### config.mk
export PLATFORM = ihp-sg13g2
export DESIGN_NAME = fetch_control
export DESIGN_NICKNAME = d
export VERILOG_FILES = /design/src/rtl/fetch_control.sv
export SDC_FILE = /design/constraint.sdc
export NUM_CORES = 1
export LEC_CHECK = 0
export BUFFER_PORTS_ARGS = -buffer_cell sg13g2_buf_2
export CAP_MARGIN = 20
export CORE_MARGIN = 24
export CORE_UTILIZATION = 35
export CTS_CLUSTER_DIAMETER = 150
export DETAILED_ROUTE_END_ITERATION = 10
export GPL_ROUTABILITY_DRIVEN = 0
export HOLD_SLACK_MARGIN = 0.05
export PLACE_DENSITY = 0.66
export SETUP_SLACK_MARGIN = 0.1
export SYNTH_ARGS = -nofsm -noshare
export SYNTH_HDL_FRONTEND = slang
export SYNTH_SLANG_ARGS = --single-unit
### constraint.sdc
create_clock -name clk -period 1.5 [get_ports clk]
set_clock_uncertainty 0.2 [all_clocks]
set_input_delay 0.3 -clock clk [delete_from_list [all_inputs] [get_ports clk]]
set_output_delay 0.3 -clock clk [all_outputs]
set_load 0.01 [all_outputs]
### src/rtl/fetch_control.sv
// Fetch-stage sequencer: owns the PC, requests instructions from the I-cache,
// and presents each delivered instruction to the fetch pipeline registers.
// Decode back-pressure (stall) holds a returned word until it is accepted.
// A branch redirect (flush) overrides everything else.
module fetch_control #(
    parameter int unsigned WORD_SIZE = 32,
    parameter logic [WORD_SIZE-1:0] RESET_PC = WORD_SIZE'(32'h1000)
) (
    input  logic                 clk,
    input  logic                 rst_n,
    input  logic                 start,
    output logic                 icache_req,
    output logic [WORD_SIZE-1:0] icache_addr,
    input  logic                 icache_ready,
    input  logic [WORD_SIZE-1:0] icache_data,
    input  logic                 stall,
    input  logic                 redirect_valid,
    input  logic [WORD_SIZE-1:0] redirect_pc,
    output logic [WORD_SIZE-1:0] pc_out,
    output logic [WORD_SIZE-1:0] instruction_out,
    output logic                 active_out,
    output logic                 flush_out
);

    localparam int unsigned W = WORD_SIZE;

    typedef enum logic [2:0] {
        S_IDLE  = 3'd0,
        S_REQ   = 3'd1,
        S_WAIT  = 3'd2,
        S_HOLD  = 3'd3,
        S_DRAIN = 3'd4
    } state_t;

    state_t         state_q, state_d;
    logic [W-1:0]   pc_q, pc_d;
    logic [W-1:0]   buf_q, buf_d;
    logic           req_d;
    logic [W-1:0]   addr_d;
    logic [W-1:0]   pc_out_d;
    logic [W-1:0]   instr_d;
    logic           active_d;
    logic           flush_d;

    logic [W-1:0]   pc_inc;
    logic [W-1:0]   redirect_target;
    state_t         resume;

    // Sequential PC increment (wraps modulo 2^W) and word-aligned redirect target
    assign pc_inc          = pc_q + W'(4);
    assign redirect_target = {redirect_pc[W-1:2], 2'b00};
    assign resume          = start ? S_REQ : S_IDLE;

    // Next-state and next-output logic; redirect takes priority over everything
    always_comb begin
        state_d  = state_q;
        pc_d     = pc_q;
        buf_d    = buf_q;
        req_d    = icache_req;
        addr_d   = icache_addr;
        pc_out_d = pc_out;
        instr_d  = instruction_out;
        active_d = 1'b0;
        flush_d  = 1'b0;

        if (redirect_valid) begin
            pc_d    = redirect_target;
            flush_d = 1'b1;
            case (state_q)
                S_IDLE: state_d = S_IDLE;
                S_REQ,
                S_HOLD: state_d = resume;
                S_WAIT,
                S_DRAIN: begin
                    // An outstanding request must complete before a new one is issued
                    if (icache_ready) begin
                        req_d   = 1'b0;
                        state_d = S_REQ;
                    end else begin
                        state_d = S_DRAIN;
                    end
                end
                default: state_d = S_IDLE;
            endcase
        end else begin
            case (state_q)
                S_IDLE: begin
                    if (start) begin
                        state_d = S_REQ;
                    end
                end
                S_REQ: begin
                    req_d   = 1'b1;
                    addr_d  = pc_q;
                    state_d = S_WAIT;
                end
                S_WAIT: begin
                    if (icache_ready) begin
                        req_d = 1'b0;
                        if (!stall) begin
                            pc_out_d = pc_q;
                            instr_d  = icache_data;
                            active_d = 1'b1;
                            pc_d     = pc_inc;
                            state_d  = resume;
                        end else begin
                            buf_d   = icache_data;
                            state_d = S_HOLD;
                        end
                    end
                end
                S_HOLD: begin
                    if (!stall) begin
                        pc_out_d = pc_q;
                        instr_d  = buf_q;
                        active_d = 1'b1;
                        pc_d     = pc_inc;
                        state_d  = resume;
                    end
                end
                S_DRAIN: begin
                    if (icache_ready) begin
                        req_d   = 1'b0;
                        state_d = resume;
                    end
                end
                default: state_d = S_IDLE;
            endcase
        end
    end

    // State, PC, hold buffer and registered outputs
    always_ff @(posedge clk or negedge rst_n) begin
        if (!rst_n) begin
            state_q         <= S_IDLE;
            pc_q            <= RESET_PC;
            buf_q           <= '0;
            icache_req      <= 1'b0;
            icache_addr     <= '0;
            pc_out          <= '0;
            instruction_out <= '0;
            active_out      <= 1'b0;
            flush_out       <= 1'b0;
        end else begin
            state_q         <= state_d;
            pc_q            <= pc_d;
            buf_q           <= buf_d;
            icache_req      <= req_d;
            icache_addr     <= addr_d;
            pc_out          <= pc_out_d;
            instruction_out <= instr_d;
            active_out      <= active_d;
            flush_out       <= flush_d;
        end
    end

endmodule

# Word level (Yosys, flattened, before mapping)
# Cells that the tools add are included.
# classes
addsub,1
eq_ne,12
mux,30
n_bitwise,1
n_reduce_logical,13
# op_table
cell,count
$mux W32,8
$pmux W32 S2,3
$add A32 B3 Y32 const B,1
$mux W3,6
$pmux W3 S5,1
$ne A3 B3 Y1 const B,4
$mux W1,8
$ne A2 B2 Y1 const B,4
$reduce_and A4 Y1,2
$eq A3 B2 Y1 const B,2
$pmux W3 S2,1
$reduce_and A2 Y1,3
$reduce_and A5 Y1,1
$pmux W1 S2,2
$reduce_bool A2 Y1,2
$reduce_or A2 Y1,2
$eq A3 B1 Y1 const B,1
$eq A3 B3 Y1 const B,1
$logic_not A3 Y1,1
$reduce_and A3 Y1,1
$reduce_bool A3 Y1,1
$mux W2,1
$not A1 Y1,1
# word_totals
regBits,166
input_bits,70
wordCells,66

# Logic depth before layout (Yosys ltp)
# Gate-level depths: netlist of run 1.
# logic_depth
ltp_word,5
mapped_depth,9

# Least setup slack after synthesis of run 1
# OpenSTA, ideal clock, no wires.
# synth_path
path_type,input to register
startpoint,in stall
endpoint,reg pc_q[23]
setup_ns,0.126
t_arrival_ns,1.062
path_slack_ns,0.111
path_stages,7
n_path_buf,3
cell_sequence,buf_1 > or3_1 > buf_4 > buf_4 > nor4_1 > xnor2_1 > o21ai_1
# synth_via
elab_chain_len,4
# synth_rtl
item,line_no,source
from (decl),16,"input logic stall,"
$mux W32 *,--,
$mux W32,--,
$pmux W32 S2 *,--,
$mux W32 *,--,
to (signal assigned),146,pc_q <= pc_d;
to (decl),36,"logic [W-1:0] pc_q, pc_d;"
# Every way passes the cells marked *; elsewhere a longest branch is shown, timed or not. The select of a mux whose other input is x is not followed.
# A chain may end at the register's enable or synchronous reset.

# Worst setup path after layout of run 1
# layout_path
startpoint,reg pc_q[12]
endpoint,reg pc_q[29]
# layout_via
elab_chain_len,5
# layout_rtl
item,line_no,source
$add A32 B3 Y32 *,50,assign pc_inc = pc_q + W'(4);
$mux W32 *,"100, 113",
$mux W32,98,if (icache_ready) begin
$pmux W32 S2 *,86,case (state_q)
$mux W32 *,66,if (redirect_valid) begin
# Marked as above.

==> summary.md, run 1 <==
| Metric | Value |
|---|---|
| Max-fanout violation count | `1` |
| Final hold vios | `0` |
| DR vias/cell | `5.60` |
| Ratio of cells with drive above 1 in the final layout | `31.3%` |
| Overall routed net length | `29.6 mm` |
| Critical Path RT | `1.54 ns` |
| Clock insertion delay at the later pin of the skew report | `0.38 ns` |
| Sw Share | `20.4%` |
| Overflow left after global routing | `0` |
| Sw power | `3.18 mW` |
| # setup viols final | `0` |
| Final critical path time including I/O delays and setup | `1.41 ns` |
| ANT nets after route | `0` |
| Violated checks | `max-fanout violations` |
| Num rows | `50` |
| Router iterations before antenna repair | `4` |
| CP arrival | `1.46 ns` |
| Clock power frac | `29.7%` |
| First-pass GRT wire length | `44.3 mm` |
| P_int | `12.4 mW` |
| Startpoint types | `flop` |
| Global-route usage over all layers | `6.65%` |
| DP Area | `15500 um2` |
| Total clock buffers created by CTS | `49` |
| Number of remaining DRC errors | `0` |
| Tapcells | `0` |
| Detail Route Metal4 WL | `144 um` |
| Final cycle utilization of the critical path | `94.1%` |
| Die Height | `242 um` |
| Clk slew on worst S/H paths | `0.03 ns` |
| Fin Setup TNS | `0 ns` |
| VDD IR max | `0.0233 V` |
| Gate Count Post-Synth | `633` |
| Filler cells | `1941` |
| Metal3 wire length | `14.2 mm` |
| CTS Sinks | `160` |
| Starting Density | `35.9%` |
| Die width | `242 um` |
| Outcome | `finished with violations` |
| Most common cell after layout, fill and taps aside | `buf_2` |
| Input/output buffers | `162` |
| MaxCap Viol Count | `0` |
| RSZ-0062 raised after global routing | `yes` |
| Die ar. | `58500 um2` |
| Hold Path Class | `reg2reg` |
| CTS max path bufs | `3` |
| Syn Area/Cell | `20.8 um2` |
| Crit Path Class | `reg2reg` |
| Yosys warns | `1` |
| Drt initial violations | `175` |
| Vias post-DR | `5619` |
| CP endpoint kind | `flop` |
| Gate power share | `17.5%` |
| Slew HR | `90.6%` |
| Vias in the first global route | `6258` |
| Initial antenna violation count | `0` |
| Number of H-tree levels | `5` |
| Antenna cells | `0` |
| I/O Pins | `169` |
| WL Metal2 | `15.2 mm` |
| Root Buffer | `buf_8` |
| Most frequent cells in the layout | `buf_2, dfrbpq_1, mux2_1` |
| Crit-path max FO | `8` |
| Core Area | `36700 um2` |
| Layout area overhead | `41.4%` |
| DP HPWL | `21.8 mm` |
| Drt wl/cell | `29.5 um` |
| F_max | `0.709 GHz` |
| Share of power burned in registers | `52.9%` |
| Largest net degree at the start of global routing | `17` |
| # nets final | `1075` |
| Number of synthesized register bits | `160` |
| Clock tree from TritonCTS | `done` |
| Worst-margin pin slew | `0.236 ns` |
| Distinct cells, synth | `33` |
| Sequential-to-total area share from yosys stat | `59.5%` |
| Post-synthesis cell area | `13200 um2` |
| Leak | `1310 nW` |
| Cell Pwr Density | `838 nW/um2` |
| Design Area, Final | `18600 um2` |
| Top sig layer | `Metal4` |
| Max-slew violations | `0` |
[layout make-up]
type	count	area, um2	area share (%)
Sequential cell	160	7840	42.1
Clock buffer	49	1500	8.08
Multi-Input combinational cell	406	4760	25.6
Inverter	11	59.9	0.322
Tie cell	4	29.0	0.156
Timing Repair Buffer	373	4420	23.8
[kinds of logic (layout without fill, tap and decap cells)]
| logic type | count (synthesis) | in the layout | share of synthesized area (%) |
|---|---|---|---|
| flops | 160 | 160 | 59.5 |
| other cells | 1 | 4 | 0.0551 |
| xor+xnor | 29 | 29 | 3.20 |
| mux | 87 | 87 | 12.0 |
| buf+inv | 66 | 433 | 4.99 |
| simple gates | 180 | 180 | 12.6 |
| compound gates | 110 | 110 | 7.66 |
[what timing repair did]
item                       CTS  global route
hold endpoints to repair   100             0
setup endpoints to repair   28            83
resized for setup            9            57
setup buffers                1            12
pin swaps                    2            29
hold buffers                66             0
[layer usage]
layer | vias to the layer above | global-route usage (%)
Metal3 | 32 | 11.8
Metal1 | 3031 | -
Metal4 | 0 | 0
Metal2 | 2556 | 15.1
Metal5 | - | 0
[path summary, 6_finish.rpt]
path / from / endpoint / slack, ns / cells after the start
setup reg to reg: pc_q[12] / pc_q[29] / 0.09 / 6
min in group asynchronous: rst_n / instruction_out[4] / 0.36 / 2
max in group asynchronous: rst_n / pc_q[11] / 0.30 / 5
hold reg to reg: icache_addr[17] / icache_addr[17] / 0.08 / 2
setup / recovery: pc_q[12] / pc_q[29] / 0.09 / 6
hold / removal: icache_addr[17] / icache_addr[17] / 0.08 / 2
[per-stage QoR]
stage / worst slack [ns] / utilization, % / hold WS [ns] / total power, mW / instances
2_1_floorplan: 0.111 / - / 0.0799 / 9.39 / 636
3_3_place_gp: -0.0116 / 42.2 / 0.0761 / 10.8 / 875
3_5_place_dp: -0.0173 / 42.2 / 0.0776 / 10.8 / 875
4_1_cts: 0.0900 / 49.3 / 0.0795 / 15.6 / 991
5_1_grt: -0.0643 / 50.8 / 0.0676 / 16.2 / 1003
6_report: 0.0886 / 50.8 / 0.0834 / 15.6 / 1003
[worst max-delay path, stage by stage, from the launching register on]
cell and delay, ns:
dfrbpq_1 0.17, nand3b_1 0.14, or4_1 0.28, buf_8 0.12, nor4_2 0.16, xnor2_1 0.13, o21ai_1 0.07
[synth_stat cells (all sizes together)]
library cell  number  share of area [%]
dfrbpq           160                 60
and4               1               0.11
or4                3               0.33
nor4              12                1.7
inv               11               0.45
a21oi             70                4.8
a22oi              1              0.082
nand2             44                2.4
nor2              46                2.6
xnor2             19                2.1
nand3              9               0.62
or3                1              0.096
nand3b             1              0.096
nor2b              5               0.34
nor3               7               0.59
nand4             10               0.83
xor2              10                1.1
nand2b             3               0.21
buf               55                4.5
or2                3               0.21
a21o               1              0.096
and3               1              0.096
a221oi             1               0.11
and2              34                2.3
tielo              1              0.055
o21ai             37                2.5
mux2              87                 12
[power by group through the flow]
stage | combinational (mW) | sequential, mW | clock [mW]
3_3_place_gp | 2.53 | 8.25 | 0
2_1_floorplan | 1.01 | 8.38 | 0
5_1_grt | 2.99 | 8.37 | 4.88
3_5_place_dp | 2.56 | 8.26 | 0
4_1_cts | 2.69 | 8.24 | 4.67
6_report | 2.72 | 8.24 | 4.63
[registers in the layout (all words and copies together), names as in the netlist]
signal,count
pc_out,30
icache_req,1
flush_out,1
buf_q,32
active_out,1
icache_addr,30
pc_q,30
instruction_out,32
state_q,3
Note: power is estimated with default switching activity, not from simulation.
==> inputs of run 2 (changes only) <==
--- a/config.mk
+++ b/config.mk
@@ -8,12 +8,12 @@
 export BUFFER_PORTS_ARGS = -buffer_cell sg13g2_buf_2
 export CAP_MARGIN = 20
 export CORE_MARGIN = 24
-export CORE_UTILIZATION = 35
+export CORE_UTILIZATION = 45
 export CTS_CLUSTER_DIAMETER = 150
 export DETAILED_ROUTE_END_ITERATION = 10
 export GPL_ROUTABILITY_DRIVEN = 0
 export HOLD_SLACK_MARGIN = 0.05
-export PLACE_DENSITY = 0.66
+export PLACE_DENSITY = 0.79
 export SETUP_SLACK_MARGIN = 0.1
 export SYNTH_ARGS = -nofsm -noshare
 export SYNTH_HDL_FRONTEND = slang
==> run 2 against run 1 <==
The run still ends with max-fanout violations unresolved. Via count rose by 3.5%. Critical path type unchanged. Highest routed layer unchanged. Largest power group unchanged. Global-route usage grew 1.6 points. Maximum frequency shrank 0.24%. Largest cell class unchanged. Cell area down 2.0%.
==> summary.md, run 2 (synthesis results as in run 1) <==
| Metric | Value |
|---|---|
| Leak | `812 nW (was 1310 nW)` |
| Core Area | `28400 um2 (was 36700 um2)` |
| Hold Path Class | `in2reg (was reg2reg)` |
| Cell Pwr Density | `852 nW/um2 (was 838 nW/um2)` |
| DP HPWL | `21.0 mm (was 21.8 mm)` |
| Metal2 Use GR | `20.9% (was 15.1%)` |
| Root Buffer | `buf_8 (unchanged)` |
| Metal4 track demand over resource | `0.220% (was 0%)` |
| Total clock buffers created by CTS | `49 (unchanged)` |
| Crit Path Class | `reg2reg (unchanged)` |
| Vias in the first global route | `6162 (was 6258)` |
| First-pass GRT wire length | `45.0 mm (was 44.3 mm)` |
| Max-slew violations | `0 (unchanged)` |
| RSZ-0062 raised after global routing | `yes (unchanged)` |
| CP endpoint kind | `flop (unchanged)` |
| CP cell instances | `nand3b_1 > buf_1 > buf_1 > buf_1 > nor2_2 > nand4_1 > xnor2_1 > mux2_1 (was nand3b_1 > or4_1 > buf_8 > nor4_2 > xnor2_1 > o21ai_1)` |
| MaxCap Viol Count | `0 (unchanged)` |
| Slew HR | `90.0% (was 90.6%)` |
| Clock insertion delay at the later pin of the skew report | `0.37 ns (was 0.38 ns)` |
| Overflow left after global routing | `0 (unchanged)` |
| Die width | `219 um (was 242 um)` |
| Multi-input gate area | `4730 um2 (was 4760 um2)` |
| F_max | `0.707 GHz (was 0.709 GHz)` |
| Final cycle utilization of the critical path | `94.3% (was 94.1%)` |
| Num rows | `44 (was 50)` |
| GRT busiest layer | `Metal2 (unchanged)` |
| I/O Pins | `169 (unchanged)` |
| # setup viols final | `0 (unchanged)` |
| Drt initial violations | `315 (was 175)` |
| Crit-path max FO | `6 (was 8)` |
| Ratio of cells with drive above 1 in the final layout | `30.1% (was 31.3%)` |
| Metal3 Use GR | `12.8% (was 11.8%)` |
| WL Metal2 | `16.4 mm (was 15.2 mm)` |
| ANT nets after route | `0 (unchanged)` |
| Top Registers | `buf_q: 32 flops, instruction_out: 32 flops (unchanged)` |
| Largest net degree at the start of global routing | `17 (unchanged)` |
| Largest stage delay, worst path | `0.17 ns (was 0.28 ns)` |
| Tapcells | `0 (unchanged)` |
| # nets final | `1081 (was 1075)` |
| Most frequent cells in the layout | `buf_2, dfrbpq_1, mux2_1, buf_1, a21oi_1 (was buf_2, dfrbpq_1, mux2_1)` |
| Vias post-DR | `5815 (was 5619)` |
| Input/output buffers | `162 (unchanged)` |
| Drt wl/cell | `29.6 um (was 29.5 um)` |
| Global-route usage over all layers | `8.26% (was 6.65%)` |
| Startpoint types | `flop (unchanged)` |
| Metal3 wire length | `12.8 mm (was 14.2 mm)` |
| Delay-heaviest family, CP | `simple AND/OR/NAND/NOR gates (unchanged)` |
| PnR worst setup slack | `0.0851 ns (was 0.0886 ns)` |
| Antenna cells | `0 (unchanged)` |
| Final critical path time including I/O delays and setup | `1.41 ns (about the same)` |
| Number of H-tree levels | `5 (unchanged)` |
| Filler cells | `1283 (was 1941)` |
| CTS Sinks | `160 (unchanged)` |
| Critical Path RT | `1.56 ns (was 1.54 ns)` |
| Overall routed net length | `29.9 mm (was 29.6 mm)` |
| DR vias/cell | `5.76 (was 5.60)` |
| Layout area overhead | `38.6% (was 41.4%)` |
| CTS max path bufs | `3 (unchanged)` |
| Fin Setup TNS | `0 ns (unchanged)` |
| Number of remaining DRC errors | `0 (unchanged)` |
| Critical-path top delay cell | `dfrbpq_1 (was or4_1)` |
| Initial antenna violation count | `0 (unchanged)` |
| Violated checks | `max-fanout violations (unchanged)` |
| Post-layout util | `64.2% (was 50.8%)` |
| Die Height | `219 um (was 242 um)` |
| VDD IR max | `0.00862 V (was 0.0233 V)` |
| Detail Route Metal4 WL | `755 um (was 144 um)` |
| Pre-CTS setup slack | `-0.0497 ns (was -0.0173 ns)` |
| Router iterations before antenna repair | `4 (unchanged)` |
| Most common cell after layout, fill and taps aside | `buf_2 (unchanged)` |
| Final hold vios | `0 (unchanged)` |
| Clk slew on worst S/H paths | `0.03 ns (about the same)` |
| Worst path bufs/invs | `3 (was 1)` |
| Worst-margin pin slew | `0.251 ns (was 0.236 ns)` |
| CP arrival | `1.47 ns (was 1.46 ns)` |
| CP dominant cell by count | `buf_1` |
| Reg area | `7850 um2 (was 7840 um2)` |
| Max-fanout violation count | `1 (unchanged)` |
| Die ar. | `48000 um2 (was 58500 um2)` |
| Clock tree from TritonCTS | `done (unchanged)` |
| Starting Density | `46.3% (was 35.9%)` |
| Outcome | `finished with violations (unchanged)` |
[run 2: through the flow]
step	hold slack (ns)	cell area, um2	cells	power, mW
after floorplan	0.0799	13200	636	9.39
after global placement	0.0718	15300	866	10.7
after detailed placement	0.0774	15300	868	10.8
after CTS	0.0660	18000	993	15.6
after global routing	0.0794	18200	1009	16.2
final	0.0777	18200	1009	15.5
[run 2: tightest hold or removal path: cells and delay by family]
| kind | cells | cell delay [ns] |
|---|---|---|
| and+or+nand+nor | 1 | 0.07 |
| buffers and inverters | 2 | 0.24 |
[run 2: area by class of cell]
cell class / count / area share, %
Clock buffer: 49 / 8.24
Sequential cell: 160 / 43.0
Multi-Input combinational cell: 406 / 25.9
Inverter: 11 / 0.328
Tie cell: 4 / 0.159
Timing Repair Buffer: 379 / 22.3
[run 2: repair_timing]
item,CTS,global route
setup buffers,11,16
hold buffers,65,0
gates resized for setup,15,20
pin swaps,9,20
hold endpoints to repair,97,0
endpoints found under the setup margin,31,87
[run 2: path summary, 6_finish.rpt]
check | startpoint | to | slack (ns) | cells after the start
max | pc_q[12] | pc_q[19] | 0.09 | 8
min | redirect_valid | state_q[1] | 0.08 | 3
max reg2reg | pc_q[12] | pc_q[19] | 0.09 | 8
min reg2reg | icache_addr[17] | icache_addr[17] | 0.09 | 2
max in group asynchronous | rst_n | instruction_out[6] | 0.20 | 5
min in group asynchronous | rst_n | buf_q[1] | 0.39 | 2
[run 2: where the power goes]
part	switching (mW)	internal, mW	total (mW)
Clock	1.44	3.16	4.60
Sequential	0.514	7.74	8.26
Combinational	1.22	1.47	2.69
[run 2: layer usage]
| metal | vias up | share of wire [%] |
|---|---|---|
| Metal4 | 0 | 2.5 |
| Metal5 | - | 0 |
| Metal1 | 3052 | - |
| Metal2 | 2645 | 55 |
| Metal3 | 118 | 43 |
==> inputs of run 3 (changes only) <==
--- a/config.mk
+++ b/config.mk
@@ -5,7 +5,8 @@
 export SDC_FILE = /design/constraint.sdc
 export NUM_CORES = 1
 export LEC_CHECK = 0
-export BUFFER_PORTS_ARGS = -buffer_cell sg13g2_buf_2
+export ABC_AREA = 1
+export BUFFER_PORTS_ARGS = -buffer_cell sg13g2_buf_4
 export CAP_MARGIN = 20
 export CORE_MARGIN = 24
 export CORE_UTILIZATION = 45
==> run 3 against run 2 <==
The flow finishes with violations (max-fanout violations, negative setup slack). Synthesized cell count up 22%. Critical path depth is 12 higher. Worst hold slack worse by 0.012 ns. Cell area grew 7.2%.
==> summary.md, run 3 <==
| Metric | Value |
|---|---|
| Distinct cells, synth | `30 (was 33)` |
| Sequential-to-total area share from yosys stat | `60.7% (was 59.5%)` |
| Top Registers | `buf_q: 32 flops, instruction_out: 32 flops (unchanged)` |
| CP cell instances | `nand2_2 > nor3_2 > nand4_1 > nor3_2 > nand4_1 > buf_2 > buf_1 > buf_1 > buf_1 > buf_1 > buf_1 > buf_1 > buf_1 > buf_2 > buf_8 > nor2_2 > inv_2 > o21ai_1 > nand3b_1 > o21ai_1 (was nand3b_1 > buf_1 > buf_1 > buf_1 > nor2_2 > nand4_1 > xnor2_1 > mux2_1)` |
| Drt wl/cell | `27.3 um (was 29.6 um)` |
| Detail Route Metal4 WL | `1.76 mm (was 755 um)` |
| Critical-path top delay cell | `dfrbpq_2 (was dfrbpq_1)` |
| Clk slew on worst S/H paths | `0.03 ns (about the same)` |
| Global-route usage over all layers | `9.07% (was 8.26%)` |
| Total clock buffers created by CTS | `49 (unchanged)` |
| Vias in the first global route | `6928 (was 6162)` |
| Die ar. | `47300 um2 (was 48000 um2)` |
| Antenna cells | `0 (unchanged)` |
| DP HPWL | `22.8 mm (was 21.0 mm)` |
| Most frequent cells in the layout | `buf_4, dfrbpq_1, buf_1 (was buf_2, dfrbpq_1, mux2_1, buf_1, a21oi_1)` |
| WL Metal2 | `19.1 mm (was 16.4 mm)` |
| Input/output buffers | `162 (unchanged)` |
| Delay-heaviest family, CP | `buffers and inverters (was simple AND/OR/NAND/NOR gates)` |
| Multiplexer share of the synthesized area | `0.450% (was 12.0%)` |
| Die width | `217 um (was 219 um)` |
| Reg area | `7850 um2 (unchanged)` |
| Post-layout util | `69.6% (was 64.2%)` |
| Xor-xnor portion of the synthesized cell area | `1.01% (was 3.20%)` |
| CP arrival | `2.48 ns (was 1.47 ns)` |
| I/O Pins | `169 (unchanged)` |
| Ratio of cells with drive above 1 in the final layout | `27.5% (was 30.1%)` |
| Number of synthesized register bits | `160 (unchanged)` |
| First-pass GRT wire length | `49.7 mm (was 45.0 mm)` |
| Tot Pwr | `17.3 mW (was 15.5 mW)` |
| Post-synthesis cell area | `12900 um2 (was 13200 um2)` |
| Post-synth top cells | `dfrbpq_1, nor2_1, a21oi_1 (was dfrbpq_1, mux2_1, a21oi_1)` |
| Cell Pwr Density | `885 nW/um2 (was 852 nW/um2)` |
| Largest family of logic cells by synthesized area | `simple AND/OR/NAND/NOR gates (unchanged)` |
| Final cycle utilization of the critical path | `163% (was 94.3%)` |
| Filler cells | `1232 (was 1283)` |
| Fin cells | `1214 (was 1009)` |
| # nets final | `1286 (was 1081)` |
| CTS max path bufs | `3 (unchanged)` |
| Fin Setup TNS | `-15.05 ns (was 0 ns)` |
| Max-fanout violation count | `1 (unchanged)` |
| Number of remaining DRC errors | `0 (unchanged)` |
| Startpoint types | `flop (unchanged)` |
| CTS Sinks | `160 (unchanged)` |
| Violated checks | `max-fanout violations, negative setup slack (was max-fanout violations)` |
| DR vias/cell | `5.83 (was 5.76)` |
| Metal3 wire length | `12.2 mm (was 12.8 mm)` |
| Largest net degree at the start of global routing | `17 (unchanged)` |
| Router iterations before antenna repair | `4 (unchanged)` |
| Worst r2r src | `pc_q[3] (was pc_q[12])` |
| Dpl cells | `1050 (was 868)` |
| Top cell type's share of synthesized area | `60.7% (was 59.5%)` |
| Worst hold slack | `0.0654 ns (was 0.0777 ns)` |
| Num rows | `44 (unchanged)` |
| CP dominant cell by count | `buf_1 (unchanged)` |
| Most common cell after layout, fill and taps aside | `buf_4 (was buf_2)` |
| RSZ-0062 raised after global routing | `yes (unchanged)` |
| Worst-margin pin slew | `0.265 ns (was 0.251 ns)` |
| VDD IR max | `0.0178 V (was 0.00862 V)` |
| Clock tree from TritonCTS | `done (unchanged)` |
| PnR worst setup slack | `-0.944 ns (was 0.0851 ns)` |
| ANT nets after route | `0 (unchanged)` |
| CP endpoint kind | `flop (unchanged)` |
| Crit Path Class | `reg2reg (unchanged)` |
| Final critical path time including I/O delays and setup | `2.44 ns (was 1.41 ns)` |
| Initial antenna violation count | `0 (unchanged)` |
| Syn Area/Cell | `16.7 um2 (was 20.8 um2)` |
| F_max | `0.409 GHz (was 0.707 GHz)` |
| DP Area | `16400 um2 (was 15300 um2)` |
| Yosys warns | `1 (unchanged)` |
| Compound-Gate Fraction of Synth Area | `15.1% (was 7.66%)` |
| Worst path bufs/invs | `11 (was 3)` |
| Hold Path Class | `in2async (was in2reg)` |
| Overall routed net length | `33.1 mm (was 29.9 mm)` |
| Reg2reg path depth | `20 (was 8)` |
| Reg2reg end | `pc_q[17] (was pc_q[19])` |
| Number of H-tree levels | `5 (unchanged)` |
| Clock insertion delay at the later pin of the skew report | `0.37 ns (about the same)` |
| Leak | `728 nW (was 812 nW)` |
| Design Area, Final | `19600 um2 (was 18200 um2)` |
| Critical Path RT | `1.53 ns (was 1.56 ns)` |
| Most used DFF post-synth | `dfrbpq_1 (unchanged)` |
| Crit-path max FO | `3 (was 6)` |
| Overflow left after global routing | `0 (unchanged)` |
| Layout area overhead | `51.4% (was 38.6%)` |
| Root Buffer | `buf_8 (unchanged)` |
| MaxCap Viol Count | `0 (unchanged)` |
| Outcome | `finished with violations (unchanged)` |
| Gate Count Post-Synth | `775 (was 633)` |
| # setup viols final | `19 (was 0)` |
| Top cells by area, synth | `dfrbpq_1, a21oi_1, nor2_1 (was dfrbpq_1, mux2_1, a21oi_1)` |
| Slew HR | `89.4% (was 90.0%)` |
| Most common cell in the netlist | `dfrbpq_1 (unchanged)` |
| Leading area contributor after synthesis | `dfrbpq_1 (unchanged)` |
| Final hold vios | `0 (unchanged)` |
| Max-slew violations | `0 (unchanged)` |
| Pre-CTS setup slack | `-0.653 ns (was -0.0497 ns)` |
| Simple logic cell fraction of the synthesized area | `16.0% (was 12.6%)` |
| Tapcells | `0 (unchanged)` |
| Core Area | `28100 um2 (was 28400 um2)` |
| Drt initial violations | `439 (was 315)` |
| Multi-input gate area | `4290 um2 (was 4730 um2)` |
| Vias post-DR | `7072 (was 5815)` |
| Largest stage delay, worst path | `0.18 ns (was 0.17 ns)` |
| Starting Density | `46.0% (was 46.3%)` |
| R2R setup slack | `-0.94 ns (was 0.09 ns)` |
| Die Height | `217 um (was 219 um)` |
[run 3: cell type report]
type	instances	share of cell area (%)
repair buffers	436	27.7
inverters	81	2.37
tie cells	4	0.148
multi-input cells	484	21.9
flip-flops and latches	160	40.1
clock buffers	49	7.69
[run 3: kinds of logic (layout without fill, tap and decap cells)]
kind of cell	after synthesis	in the layout
other	1	4
and+or+nand+nor	262	262
DFF	160	160
AOI/OAI and AO/OA	210	210
xor gates and xnor gates	9	9
muxes	3	3
buffers and inverters	130	566
[run 3: how the worst max path moves through the flow]
stage	cells after the start	slack, ns	endpoint	startpoint
3_3_place_gp	16	-0.62	pc_q[31]	pc_q[4]
2_1_floorplan	15	-0.90	pc_q[31]	pc_q[3]
6_report	20	-0.94	pc_q[17]	pc_q[3]
5_1_grt	22	-1.03	pc_q[16]	pc_q[3]
3_5_place_dp	16	-0.65	pc_q[31]	pc_q[4]
4_1_cts	16	-0.67	pc_q[31]	pc_q[3]
[run 3: where the power goes]
group	internal, mW	total (mW)	switching [mW]
Clock	3.16	4.61	1.45
Combinational	2.11	4.03	1.92
Sequential	8.05	8.67	0.616
Total	13.3	17.3	3.99
[run 3: metal layers]
metal,vias to the layer above,global-route usage [%],share of wire [%]
Metal4,2,0.776,5.3
Metal1,3560,-,-
Metal2,3278,25.0,58
Metal3,232,12.0,37
Metal5,-,0,0.0030
[run 3: repair_timing]
action / in CTS / in global routing
gates resized for setup: 15 / 40
hold buffers: 65 / 0
hold endpoints to repair: 96 / 0
setup endpoints to repair: 93 / 111
setup buffers: 35 / 15
pin swaps: 11 / 15
